### config.mk
export PLATFORM = asap7
export DESIGN_NAME = ifetch_ctrl_flat
export DESIGN_NICKNAME = d
export VERILOG_FILES = /design/src/rtl/ifetch_if.sv /design/src/rtl/ifetch_ctrl.sv /design/src/flat_wrapper.sv
export SDC_FILE = /design/constraint.sdc
export NUM_CORES = 1
export LEC_CHECK = 0
export BUFFER_PORTS_ARGS = -buffer_cell BUFx2_ASAP7_75t_R
export CAP_MARGIN = 20
export CORE_ASPECT_RATIO = 1.5
export CORE_MARGIN = 1
export CORE_UTILIZATION = 35
export CORNER = BC
export CTS_CLUSTER_DIAMETER = 15
export DETAILED_ROUTE_END_ITERATION = 7
export SLEW_MARGIN = 20
export SYNTH_ARGS = -nofsm -noshare
export SYNTH_HDL_FRONTEND = slang
export SYNTH_SLANG_ARGS = --single-unit
### constraint.sdc
# times in ps, capacitances in fF
create_clock -name clk -period 250 [get_ports clk]
set_input_delay 37.5 -clock clk [delete_from_list [all_inputs] [get_ports clk]]
set_output_delay 37.5 -clock clk [all_outputs]
set_load 2 [all_outputs]
### src/rtl/ifetch_if.sv
// Fetch-side bus bundle: instruction memory port, decode handshake, redirect/halt control and status.
interface ifetch_if;
    logic [31:0] imem_addr;
    logic [31:0] imem_instr;
    logic        if_valid;
    logic [31:0] if_instr;
    logic [31:0] if_pc;
    logic        id_ready;
    logic        redirect_valid;
    logic [31:0] redirect_pc;
    logic        halt_req;
    logic        halted;
    logic        fault;
    logic [31:0] fetch_count;

    modport master (
        output imem_addr,
        input  imem_instr,
        output if_valid,
        output if_instr,
        output if_pc,
        input  id_ready,
        input  redirect_valid,
        input  redirect_pc,
        input  halt_req,
        output halted,
        output fault,
        output fetch_count
    );

    modport slave (
        input  imem_addr,
        output imem_instr,
        input  if_valid,
        input  if_instr,
        input  if_pc,
        output id_ready,
        output redirect_valid,
        output redirect_pc,
        output halt_req,
        input  halted,
        input  fault,
        input  fetch_count
    );
endinterface

### src/rtl/ifetch_ctrl.sv
// Instruction-fetch sequencer: owns the PC, reads a combinational instruction memory and
// hands registered (pc, instr) pairs to decode, with redirect, halt and fault handling.
module ifetch_ctrl #(
    parameter logic [31:0] RESET_PC  = 32'h0000_0000,
    parameter int unsigned MEM_WORDS = 256,
    parameter logic [31:0] NOP_INSTR = 32'h0000_0013
) (
    input  logic     clk,
    input  logic     reset,
    ifetch_if.master bus
);
    localparam logic [31:0] MEM_LIMIT = 32'(MEM_WORDS * 4);

    typedef enum logic [1:0] {IDLE, RUN, HALTED, FAULT} state_t;

    state_t      state;
    logic [31:0] pc;
    logic        load_ok;
    logic        accept;
    logic        redirect_legal;

    assign bus.imem_addr  = pc;
    assign load_ok        = !bus.if_valid || bus.id_ready;
    // A redirect in the same cycle squashes the held instruction, so it is not counted.
    assign accept         = bus.if_valid && bus.id_ready && !bus.redirect_valid;
    assign redirect_legal = (bus.redirect_pc[1:0] == 2'b00) && (bus.redirect_pc < MEM_LIMIT);

    always_ff @(posedge clk) begin
        if (reset) begin
            state           <= IDLE;
            pc              <= RESET_PC;
            bus.if_valid    <= 1'b0;
            bus.if_instr    <= NOP_INSTR;
            bus.if_pc       <= 32'h0;
            bus.halted      <= 1'b0;
            bus.fault       <= 1'b0;
            bus.fetch_count <= 32'h0;
        end else begin
            if (accept) begin
                bus.fetch_count <= bus.fetch_count + 32'd1;
            end

            unique case (state)
                IDLE: begin
                    state <= RUN;
                end

                RUN: begin
                    if (bus.redirect_valid) begin
                        if (redirect_legal) begin
                            pc <= bus.redirect_pc;
                        end else begin
                            state     <= FAULT;
                            bus.fault <= 1'b1;
                        end
                        bus.if_valid <= 1'b0;
                        bus.if_instr <= NOP_INSTR;
                    end else if (bus.halt_req) begin
                        state      <= HALTED;
                        bus.halted <= 1'b1;
                        if (accept) begin
                            bus.if_valid <= 1'b0;
                            bus.if_instr <= NOP_INSTR;
                        end
                    end else if (load_ok) begin
                        if (pc >= MEM_LIMIT) begin
                            state        <= FAULT;
                            bus.fault    <= 1'b1;
                            bus.if_valid <= 1'b0;
                            bus.if_instr <= NOP_INSTR;
                        end else begin
                            bus.if_valid <= 1'b1;
                            bus.if_instr <= bus.imem_instr;
                            bus.if_pc    <= pc;
                            pc           <= pc + 32'd4;
                        end
                    end
                end

                HALTED: begin
                    if (bus.redirect_valid) begin
                        if (redirect_legal) begin
                            state <= RUN;
                            pc    <= bus.redirect_pc;
                        end else begin
                            state     <= FAULT;
                            bus.fault <= 1'b1;
                        end
                        bus.halted   <= 1'b0;
                        bus.if_valid <= 1'b0;
                        bus.if_instr <= NOP_INSTR;
                    end else if (accept) begin
                        bus.if_valid <= 1'b0;
                        bus.if_instr <= NOP_INSTR;
                    end
                end

                FAULT: begin
                    state <= FAULT;
                end

                default: begin
                    state <= FAULT;
                end
            endcase
        end
    end
endmodule

### src/flat_wrapper.sv
// flat-port wrapper written by rule: the top's interface ports become plain ports
module ifetch_ctrl_flat 
#(
    parameter logic [31:0] RESET_PC  = 32'h0000_0000,
    parameter int unsigned MEM_WORDS = 256,
    parameter logic [31:0] NOP_INSTR = 32'h0000_0013
)
  (clk, reset, bus_imem_addr, bus_imem_instr, bus_if_valid, bus_if_instr, bus_if_pc, bus_id_ready, bus_redirect_valid, bus_redirect_pc, bus_halt_req, bus_halted, bus_fault, bus_fetch_count);
  ifetch_if bus_i ();
  input  logic clk;
  input  logic reset;
  output wire logic [$bits(bus_i.imem_addr)-1:0] bus_imem_addr;
  input wire logic [$bits(bus_i.imem_instr)-1:0] bus_imem_instr;
  output wire logic [$bits(bus_i.if_valid)-1:0] bus_if_valid;
  output wire logic [$bits(bus_i.if_instr)-1:0] bus_if_instr;
  output wire logic [$bits(bus_i.if_pc)-1:0] bus_if_pc;
  input wire logic [$bits(bus_i.id_ready)-1:0] bus_id_ready;
  input wire logic [$bits(bus_i.redirect_valid)-1:0] bus_redirect_valid;
  input wire logic [$bits(bus_i.redirect_pc)-1:0] bus_redirect_pc;
  input wire logic [$bits(bus_i.halt_req)-1:0] bus_halt_req;
  output wire logic [$bits(bus_i.halted)-1:0] bus_halted;
  output wire logic [$bits(bus_i.fault)-1:0] bus_fault;
  output wire logic [$bits(bus_i.fetch_count)-1:0] bus_fetch_count;
  assign bus_imem_addr = bus_i.imem_addr;
  assign bus_i.imem_instr = bus_imem_instr;
  assign bus_if_valid = bus_i.if_valid;
  assign bus_if_instr = bus_i.if_instr;
  assign bus_if_pc = bus_i.if_pc;
  assign bus_i.id_ready = bus_id_ready;
  assign bus_i.redirect_valid = bus_redirect_valid;
  assign bus_i.redirect_pc = bus_redirect_pc;
  assign bus_i.halt_req = bus_halt_req;
  assign bus_halted = bus_i.halted;
  assign bus_fault = bus_i.fault;
  assign bus_fetch_count = bus_i.fetch_count;
  ifetch_ctrl #(.RESET_PC(RESET_PC), .MEM_WORDS(MEM_WORDS), .NOP_INSTR(NOP_INSTR)) u_core (.clk(clk), .reset(reset), .bus(bus_i));
endmodule
==> summary.txt, run 1 <==
Outcome
  – Outcome: finished, final reports clean

Layout
  – Fillers: approximately 1.3k
  – Share of layout cells above drive strength 1: a little over two fifths
  – Commonest non-fill, non-tap cell in the layout: BUFx2
  – Post-layout util: a little under half
  – Final nets: 1,010
  – Antenna cell count: 0
  – Design area: 114 um^2
  – Most frequent cells in the layout: BUFx2 (231), INVx1 (146), DFFHQNx1 (133), NOR2x1 (77), NAND2x1 (55)
  – Area Overhead vs Synth: 32.1%

Die
  – Core area: ~240 um^2
  – Die ar.: between 300 and 400 um^2
  – Die height: approximately 21 um
  – Die Wd: around 15 um
  – Num rows: 70
  – Num ports: 200
  – Initial core utilization: approximately 36%

Place
  – Placement Setup Slack: approximately 21 ps
  – Post-DP HPWL: ~1500 um
  – Final Wtd Congestion: about 0.53
  – Port Buffers: ~200
  – Area after DPL: ~110 um^2

CTS
  – Clock slew at reported path FFs: 11 ps
  – CTS Sinks: 133
  – TritonCTS buffer count: 17
  – Root buf cell: BUFx4
  – CTS tree: done
  – Post-CTS resize count: 0
  – Clk Latency, worst-skew pair: ~63 ps
  – H-tree depth: 4
  – Clk buf depth: 2

STA
  – Tightest Pin Transition: ~140 ps
  – Final setup fails: 0
  – Final worst slack: approximately 25 ps
  – Maximum clock frequency: roughly 4400 MHz
  – Clock Skew: approximately 4.2 ps
  – Rel. slew slack: between 50% and 60%
  – Fin. max-slew vios: 0
  – Crit path time final: ~230 ps
  – Setup TNS: 0 ps
  – RSZ-0062 raised after global routing: false
  – Endpoints failing hold: 0
  – Final worst path period share: between 90% and 100%

Worst setup path
  – Critical path type: flip-flop to flip-flop
  – Critical Path RT: ~310 ps
  – R2r startpoint: u_core.state[1]
  – Crit-path max FO: 20
  – R2r worst-path depth: 7
  – FF-to-FF End: u_core.bus.if_pc[4]
  – WP data arrival: 285 ps
  – R2R Setup Slk: ~25 ps
  – CP Launch Type: flip-flop
  – CP Capture Type: flip-flop

Logic synthesis
  – Seq/Total Area, Yosys: between 40% and 50%
  – Net Count, Synth: around 760
  – Ys Warns: 1
  – Syn Inst Count: slightly below 700
  – Cell area after synthesis: 86.1 um^2
  – Register bit total from synthesis: roughly 130
  – Number of library cell types mapped by synthesis: 30
  – Mean Syn Cell Area: roughly 0.12 um^2

Power
  – VDD IR max: about 5.1 mV
  – PwrDens: around 18,000 mW/mm^2
  – Lkg Pwr: 74.7 nW

Routing
  – ANT nets after route: 0
  – DRC violations left: 0
  – DR vias/cell: 5.83
  – Starting DRT DRC Count: ~110
  – Drt first pass iters: 3
  – Drt wl/cell: around 1.8 um
  – Detailed-route via count: about 6.4k
  – Routed wire length: around 2000 um

GRT
  – Number of global-route vias before repair: ~6.4k
  – Total track usage: between 7 and 8%
  – Largest net degree at the start of global routing: 40
  – First-pass GRT wire length: slightly above 3000 um
  – Global route overflow: 0

Job
  – Max Cap Violations: 0

Worst hold path
  – WHS Path Cells: 4
  – Hold Path Sink: u_core.bus.if_instr[24]
  – Hold Startpoint: bus_imem_instr[24]
  – Hold/Removal Path Class: primary input to flip-flop
-- cells by family (layout without fill, tap and decap cells) --
kind of cell    Yosys count  in the layout  share of synthesized area (%)
compound gates           99             99                           12.5
xor+xnor                 23             23                           4.32
buf+inv                 178            439                           10.2
flops                   133            133                           45.1
simple gates            260            260                           27.9
-- what timing repair did --
action / in CTS / in global routing
setup buffers: 0 / 0
hold buffers: 32 / 0
endpoints found under the hold margin: 32 / 0
-- sequential cells by signal, summed over array words and instances (netlist names) --
register                flops
u_core.bus.fault            1
u_core.state                2
u_core.bus.if_pc           32
u_core.bus.if_instr        32
u_core.bus.if_valid         1
u_core.bus.halted           1
u_core.bus.imem_addr       32
u_core.bus.fetch_count     32
-- Yosys cell counts --
| cell | count | area (um^2) |
|---|---|---|
| INVx1 | 146 | 6.39 |
| DFFHQNx1 | 133 | 38.8 |
| NOR2x1 | 77 | 6.74 |
| NAND2x1 | 55 | 4.81 |
| OA21x2 | 38 | 3.88 |
| AND2x2 | 26 | 2.27 |
| BUFx2 | 26 | 1.90 |
| OR3x1 | 25 | 2.19 |
| XNOR2x2 | 20 | 3.21 |
| AO21x1 | 19 | 1.66 |
| OR2x2 | 17 | 1.49 |
| AND3x1 | 16 | 1.40 |
| OA211x2 | 16 | 1.87 |
| OR4x1 | 16 | 1.63 |
| OR5x1 | 13 | 1.52 |
| AOI21x1 | 9 | 1.05 |
| NOR3x1 | 7 | 1.12 |
| OAI21x1 | 7 | 0.816 |
| AND4x1 | 6 | 0.612 |
| BUFx3 | 6 | 0.525 |
| AO32x1 | 4 | 0.467 |
| AO221x1 | 2 | 0.292 |
| XNOR2x1 | 2 | 0.350 |
| AND2x4 | 1 | 0.146 |
| AND5x1 | 1 | 0.117 |
| AOI211x1 | 1 | 0.175 |
| AOI22x1 | 1 | 0.146 |
| OA221x2 | 1 | 0.233 |
| OAI22x1 | 1 | 0.146 |
| XOR2x2 | 1 | 0.160 |
-- layer usage --
layer  wire length [um]  global-route usage (%)
M6                    0                       0
M2                  682                    14.8
M5                   93                    3.01
M4                  183                    3.47
M3                  988                    16.3
M7                    0                       0
-- final cells by class --
| type | instances | area, um^2 | area share, % |
|---|---|---|---|
| timing repair buffer | 261 | 19.6 | 17.3 |
| clock buffer | 26 | 5.85 | 5.14 |
| multi-input combinational | 382 | 38.5 | 33.8 |
| clock inverter | 6 | 0.496 | 0.436 |
| sequential | 133 | 38.8 | 34.1 |
| tap | 140 | 4.08 | 3.59 |
| inverter | 146 | 6.39 | 5.62 |
-- where the power goes --
group / total (mW) / switching [mW] / internal, mW
Clock: 1.02 / 0.347 / 0.676
Sequential: 0.838 / 0.00924 / 0.829
Combinational: 0.209 / 0.112 / 0.0965
Total: 2.07 / 0.468 / 1.60
-- worst max-delay path, cell delays in order, from the launching register on --
cell	delay (ps)
DFFHQNx1	49
INVx1	26
OR4x1	34
AOI22x1	16
AND3x1	23
BUFx3	27
NAND2x1	9
OA211x2	27
-- stage by stage --
step / hold WS [ps] / total power [mW] / instances
floorplan: 35.3 / 1.00 / 693
global placement: 36.5 / 1.06 / 1030
detailed placement: 36.9 / 1.06 / 1030
CTS: 0.187 / 2.09 / 1094
global route: 0.595 / 2.12 / 1094
finish: 3.84 / 2.07 / 1094
-- worst max path at each step --
stage	from	end	slack, ps	cells after the start
6_report	u_core.state[1]	u_core.bus.if_pc[4]	25	7
5_1_grt	u_core.bus.imem_addr[13]	u_core.bus.imem_addr[5]	17	7
4_1_cts	u_core.bus.imem_addr[13]	u_core.bus.imem_addr[5]	25	7
3_5_place_dp	bus_redirect_valid	u_core.bus.fetch_count[29]	21	7
3_3_place_gp	bus_redirect_valid	u_core.bus.fetch_count[29]	23	7
2_1_floorplan	u_core.bus.fetch_count[14]	u_core.bus.fetch_count[29]	21	6
Note: power is estimated with default switching activity, not from simulation.
==> run 2, diff against run 1 <==
--- a/config.mk
+++ b/config.mk
@@ -5,14 +5,16 @@
 export SDC_FILE = /design/constraint.sdc
 export NUM_CORES = 1
 export LEC_CHECK = 0
+export ABC_AREA = 1
 export BUFFER_PORTS_ARGS = -buffer_cell BUFx2_ASAP7_75t_R
 export CAP_MARGIN = 20
 export CORE_ASPECT_RATIO = 1.5
 export CORE_MARGIN = 1
-export CORE_UTILIZATION = 35
+export CORE_UTILIZATION = 55
 export CORNER = BC
 export CTS_CLUSTER_DIAMETER = 15
 export DETAILED_ROUTE_END_ITERATION = 7
+export PLACE_DENSITY = 0.83
 export SLEW_MARGIN = 20
 export SYNTH_ARGS = -nofsm -noshare
 export SYNTH_HDL_FRONTEND = slang
==> run 2 against run 1 <==
Net effect: setup slack lost 9.5 ps; sequential power grew 1%; maximum frequency shrank 4.0%; critical path depth grew 2; die area shrank 23%; clock skew shrank 0.45 ps; cell count grew 11%; non-clock buffer count shrank 13; via count grew 17%.
==> summary.txt, run 2 <==
Outcome
  – Outcome: finished, final reports clean

STA
  – Rel. slew slack: about three fifths
  – Endpoints failing hold: 0
  – Setup TNS: 0 ps
  – Final setup fails: 0
  – Final worst slack: roughly 15 ps
  – Crit path time final: ~230 ps
  – Maximum clock frequency: between 4000 and 5000 MHz
  – Final worst path period share: 94.0%
  – RSZ-0062 raised after global routing: false
  – Fin. max-slew vios: 0
  – Clock Skew: between 3 and 4 ps
  – WHS: between 3 and 4 ps
  – Tightest Pin Transition: roughly 120 ps

GRT
  – Number of global-route vias before repair: slightly above 7k
  – First-pass GRT wire length: roughly 3300 um
  – Global route overflow: 0
  – Total track usage: 10.3%
  – Largest net degree at the start of global routing: 50

Routing
  – Starting DRT DRC Count: between 100 and 150
  – ANT nets after route: 0
  – Routed wire length: around 2000 um
  – M2 WL: 713 um
  – M3 WL: ~1000 um
  – DRC violations left: 0
  – DR vias/cell: 6.13
  – Drt first pass iters: 4
  – Length of routed M4 wiring: between 200 and 250 um
  – Drt wl/cell: 1.67 um
  – Detailed-route via count: around 7.5k
  – DR top layer: M5

Die
  – Initial core utilization: 55.8%
  – Die height: 18.6 um
  – Die Wd: roughly 13 um
  – Num ports: 200
  – Die ar.: about 240 um^2
  – Num rows: 61
  – Core area: 181 um^2

Place
  – Post-DP HPWL: roughly 1600 um
  – Placed instance count: roughly 1.2k
  – Area after DPL: between 100 and 150 um^2
  – Placement Setup Slack: roughly 19 ps
  – Final Wtd Congestion: approximately 0.54
  – Port Buffers: 199

Logic synthesis
  – Largest family of logic cells by synthesized area: simple AND/OR/NAND/NOR gates
  – Seq/Total Area, Yosys: around two fifths
  – Mean Syn Cell Area: approximately 0.12 um^2
  – Simple-Gate Fraction of Synth Area: between 30% and 40%
  – Leading area contributor after synthesis: DFFHQNx1
  – Ys Warns: 1
  – Share of the synthesized area in the top cell type: between 30% and 40%
  – Cell area after synthesis: around 100 um^2
  – Number of library cell types mapped by synthesis: 32
  – Largest cells by area after synthesis: DFFHQNx1 (38%), NAND2x1 (12%), NOR2x1 (8.8%)
  – Syn Inst Count: around 850
  – Post-synthesis async set-or-reset flop share: 0%
  – Net Count, Synth: 920
  – Compound-Gate Fraction of Synth Area: about 18%
  – Ys flop type: DFFHQNx1
  – Adder-cell area share of the yosys netlist: 0%
  – Post-synthesis xor/xnor area fraction: 0.317%
  – Count leader, synth: INVx1
  – Register bit total from synthesis: around 130
  – Synth top cells by count: INVx1 (164), NAND2x1 (138), DFFHQNx1 (133)

Worst setup path
  – Critical Path RT: ~300 ps
  – R2R Setup Slk: roughly 15 ps
  – Crit-path slowest cell: DFFHQNx1
  – Crit-path cells: INVx3 -> NAND2x2 -> NOR2x2 -> NAND2x1 -> OAI21x1 -> NOR2x2 -> INVx3 -> NAND2x1 -> AOI21x1
  – FF-to-FF End: u_core.bus.if_instr[2]
  – Critical path type: flip-flop to flip-flop
  – CP Capture Type: flip-flop
  – CP Launch Type: flip-flop
  – Crit-path max cell delay: approximately 49 ps
  – Crit-path max FO: 29
  – R2r startpoint: u_core.state[0]
  – R2r worst-path depth: 9
  – WP data arrival: 282 ps

Job
  – Max Cap Violations: 0

Layout
  – Most frequent cells in the layout: BUFx2 (236), INVx1 (163), NAND2x1 (138), DFFHQNx1 (133), NOR2x1 (102)
  – Finished Layout Cells: 1,217
  – Area Overhead vs Synth: 24.8%
  – Share of layout cells above drive strength 1: 32.9%
  – Final nets: between 1k and 1.5k
  – Design area: ~130 um^2
  – Antenna cell count: 0
  – Post-layout util: 69.6%
  – Commonest non-fill, non-tap cell in the layout: BUFx2
  – Fillers: 920

CTS
  – Clock slew at reported path FFs: 12 ps
  – Root buf cell: BUFx4
  – TritonCTS buffer count: 17
  – CTS Sinks: 133
  – CTS tree: done
  – Clk buf depth: 2
  – Clk Latency, worst-skew pair: a little over 60 ps
  – H-tree depth: 4

Worst hold path
  – Hold Startpoint: bus_imem_instr[18]
  – WHS Path Cells: 4
  – Hold Path Sink: u_core.bus.if_instr[18]
  – Hold/Removal Path Class: primary input to flip-flop

Power
  – VDD IR max: around 10 mV
  – Lkg Pwr: about 80 nW
  – Final Power: 2.11 mW
  – PwrDens: 16,700 mW/mm^2
-- run 2: cell types whose count changed after synthesis, sizes merged, moves of 22 or more --
cell   previous run  this run
AND3             16        47
AOI21             9        57
INV             146       168
NAND2            55       141
NOR2             77       107
OA21             38        15
OAI21             7        47
OR3              25         1
XNOR2            22         0
-- run 2: cell families after synthesis --
group                     Yosys count
buffers and inverters             201
AOI/OAI and AO/OA                 158
xor gates and xnor gates            2
DFF                               133
and+or+nand+nor                   357
-- run 2: final cells by class --
type | count | area (um^2) | share of cell area [%]
clock buffers | 27 | 6.04 | 4.78
multi-input cells | 517 | 51.7 | 40.9
well taps | 122 | 3.56 | 2.82
clock inverters | 2 | 0.175 | 0.139
inverters | 168 | 7.54 | 5.97
flip-flops and latches | 133 | 38.8 | 30.7
repair buffers | 248 | 18.5 | 14.7
-- run 2: timing repair --
action,CTS,global route
hold buffers,36,0
hold endpoints to repair,36,0
setup buffers,0,0
resized for setup,0,0
-- run 2: report_power, final --
group / leakage (nW) / internal (mW) / switching [mW] / total [mW]
registers: 21.8 / 0.833 / 0.0142 / 0.847
clock network: 5.98 / 0.690 / 0.328 / 1.02
logic: 52.1 / 0.0960 / 0.147 / 0.243
-- run 2: layer usage --
layer  vias to the layer above  GRT usage (%)
M7                           -              0
M6                           0              0
M5                           0           3.20
M4                          98           4.72
M3                         430           21.6
M2                        3824           20.9
M1                        3112              -
-- run 2: worst max path at each step --
stage                              endpoint            start  slack (ps)
finish               u_core.bus.if_instr[2]  u_core.state[0]          15
global placement     u_core.bus.if_instr[4]  u_core.state[0]          24
detailed placement  u_core.bus.if_instr[23]  u_core.state[1]          19
CTS                 u_core.bus.if_instr[23]  u_core.state[0]          19
global route         u_core.bus.if_instr[2]  u_core.state[0]           7
floorplan            u_core.bus.if_instr[4]  u_core.state[0]          38
-- run 2: worst max-delay path, delay by kind of cell, from the launching register on --
| family | cells | cell delay, ps |
|---|---|---|
| and+or+nand+nor | 5 | 82 |
| buffers and inverters | 2 | 51 |
| DFF | 1 | 49 |
| AOI/OAI and AO/OA | 2 | 30 |
==> run 3, diff against run 2 <==
--- a/config.mk
+++ b/config.mk
@@ -10,11 +10,12 @@
 export CAP_MARGIN = 20
 export CORE_ASPECT_RATIO = 1.5
 export CORE_MARGIN = 1
-export CORE_UTILIZATION = 55
+export CORE_UTILIZATION = 56
 export CORNER = BC
+export CTS_BUF_LIST = BUFx2_ASAP7_75t_R BUFx4_ASAP7_75t_R BUFx8_ASAP7_75t_R
 export CTS_CLUSTER_DIAMETER = 15
 export DETAILED_ROUTE_END_ITERATION = 7
-export PLACE_DENSITY = 0.83
+export PLACE_DENSITY = 0.84
 export SLEW_MARGIN = 20
 export SYNTH_ARGS = -nofsm -noshare
 export SYNTH_HDL_FRONTEND = slang
==> run 3 against run 2 <==
Net effect: first-iteration DRC count fell by 5.1%; cell area fell by 2.0%; utilization rose by 0.42 points; via count fell by 0.21%; worst hold slack got worse by 0.41 ps; non-clock buffer count fell by 8; clock power fell by 30%; largest cell class unchanged.
==> summary.txt, run 3 (synthesis results as in run 2) <==
Power
  – VDD IR max: slightly above 9 mV
  – Lkg Pwr: approximately 77 nW
  – PwrDens: 14,500 mW/mm^2

STA
  – Final worst path period share: 95.8%
  – Tightest Pin Transition: around 120 ps
  – Maximum clock frequency: 4180 MHz
  – Rel. slew slack: between 60% and 70%
  – Fin. max-slew vios: 0
  – RSZ-0062 raised after global routing: false
  – Setup TNS: 0 ps
  – Endpoints failing hold: 0
  – Crit path time final: between 200 and 250 ps
  – Final setup fails: 0
  – WHS: about 2.7 ps
  – Clock Skew: about 3.7 ps

Die
  – Die Wd: between 10 and 15 um
  – Die height: between 15 and 20 um
  – Num ports: 200
  – Die ar.: roughly 240 um^2
  – Core area: about 180 um^2
  – Num rows: 60
  – Initial core utilization: 57.3%

CTS
  – CTS Sinks: around 130
  – Clk Latency, worst-skew pair: a little under 60 ps
  – Root buf cell: BUFx4
  – Post-CTS setup buffer count: 0
  – CTS tree: done
  – Clk buf depth: 2
  – TritonCTS buffer count: 17
  – H-tree depth: 4
  – Clock slew at reported path FFs: 13 ps

Worst setup path
  – Bufs and invs on worst path: 1
  – Critical path type: flip-flop to flip-flop
  – CP Launch Type: flip-flop
  – WP data arrival: ~280 ps
  – Crit-path max FO: 18
  – Crit-path max cell delay: about 54 ps
  – CP Capture Type: flip-flop
  – Critical Path RT: slightly below 300 ps
  – Top delay family on crit path: simple AND/OR/NAND/NOR gates
  – Crit-path slowest cell: DFFHQNx1
  – Crit-path cells: NAND2x2 -> NOR2x2 -> NAND2x1 -> OAI21x1 -> OR2x6 -> NOR2x2 -> BUFx3 -> NAND2x1 -> AOI21x1

Routing
  – Routed wire length: around 2000 um
  – ANT nets after route: 0
  – Detailed-route via count: 7,448
  – M2 WL: 739 um
  – Starting DRT DRC Count: 130
  – DR vias/cell: between 6 and 7
  – Drt wl/cell: roughly 1.7 um
  – Drt first pass iters: 3
  – DRC violations left: 0
  – Length of routed M4 wiring: 211 um
  – M3 WL: ~1000 um

Layout
  – Antenna cell count: 0
  – Share of layout cells above drive strength 1: between 30 and 40%
  – Fillers: between 900 and 1k
  – Reg area: 38.8 um^2
  – Area occupied by multi-input gates: ~52 um^2
  – Final nets: ~1.1k
  – Commonest non-fill, non-tap cell in the layout: BUFx2
  – Finished Layout Cells: about 1.2k
  – Area Overhead vs Synth: 22.3%
  – Most frequent cells in the layout: BUFx2 (228), INVx1 (163), NAND2x1 (138), DFFHQNx1 (133), NOR2x1 (102)

GRT
  – First-pass GRT wire length: 3330 um
  – Total track usage: a little over a tenth
  – Largest net degree at the start of global routing: 50
  – Global route overflow: 0
  – Number of global-route vias before repair: between 7k and 8k

Outcome
  – Outcome: finished, final reports clean

Place
  – Final Wtd Congestion: 0.561
  – Port Buffers: slightly below 200
  – Post-DP HPWL: between 1500 and 2000 um
  – Placed instance count: about 1.1k

Worst hold path
  – Hold/Removal Path Class: primary input to flip-flop

Job
  – Max Cap Violations: 0
-- run 3: through the flow --
stage | utilization, % | worst slack, ps | instance area, um^2 | power, mW
floorplan | - | 37.9 | 101 | 1.06
global placement | 66.3 | 17.8 | 117 | 1.10
detailed placement | 66.3 | 15.1 | 117 | 1.10
CTS | 70.0 | 14.6 | 124 | 1.81
global route | 70.0 | 2.26 | 124 | 1.84
finish | 70.0 | 10.6 | 124 | 1.80
-- run 3: layout make-up --
type | instances | area share, %
Sequential cell | 133 | 31.3
Clock buffer | 22 | 3.05
Multi-Input combinational cell | 517 | 41.8
Timing Repair Buffer | 240 | 14.4
Inverter | 168 | 6.09
Tap cell | 120 | 2.83
Clock inverter | 8 | 0.483
-- run 3: worst reg2reg max path, stage delays in order, from the launching register on --
cell and delay, ps:
DFFHQNx1 54, NAND2x2 26, NOR2x2 20, NAND2x1 17
OAI21x1 16, OR2x6 23, NOR2x2 8, BUFx3 31
NAND2x1 18, AOI21x1 11
-- run 3: worst paths after layout --
check        depth (start not counted)  slack (ps)                from                      end
min                                  5           3  bus_redirect_pc[7]  u_core.bus.imem_addr[7]
min reg2reg                          1          37    u_core.bus.fault         u_core.bus.fault
max reg2reg                          9          11     u_core.state[1]   u_core.bus.if_instr[9]
max                                  9          11     u_core.state[1]   u_core.bus.if_instr[9]
-- run 3: timing repair --
item / 4_1_cts / 5_1_grt
endpoints found under the hold margin: 29 / 0
gates resized for setup: 0 / 0
hold buffers: 29 / 0
-- run 3: routing by layer --
layer  share of wire (%)  global-route usage (%)
M5                   4.1                    3.58
M4                    10                    4.10
M3                    50                    22.1
M7                     0                       0
M6                     0                       0
M2                    36                    21.8
-- run 3: report_power, final --
part | leakage, nW | switching [mW] | total [mW] | internal, mW
registers | 21.8 | 0.0140 | 0.846 | 0.832
logic | 51.6 | 0.146 | 0.240 | 0.0938
clock network | 3.68 | 0.309 | 0.713 | 0.404
total | 77.0 | 0.469 | 1.80 | 1.33
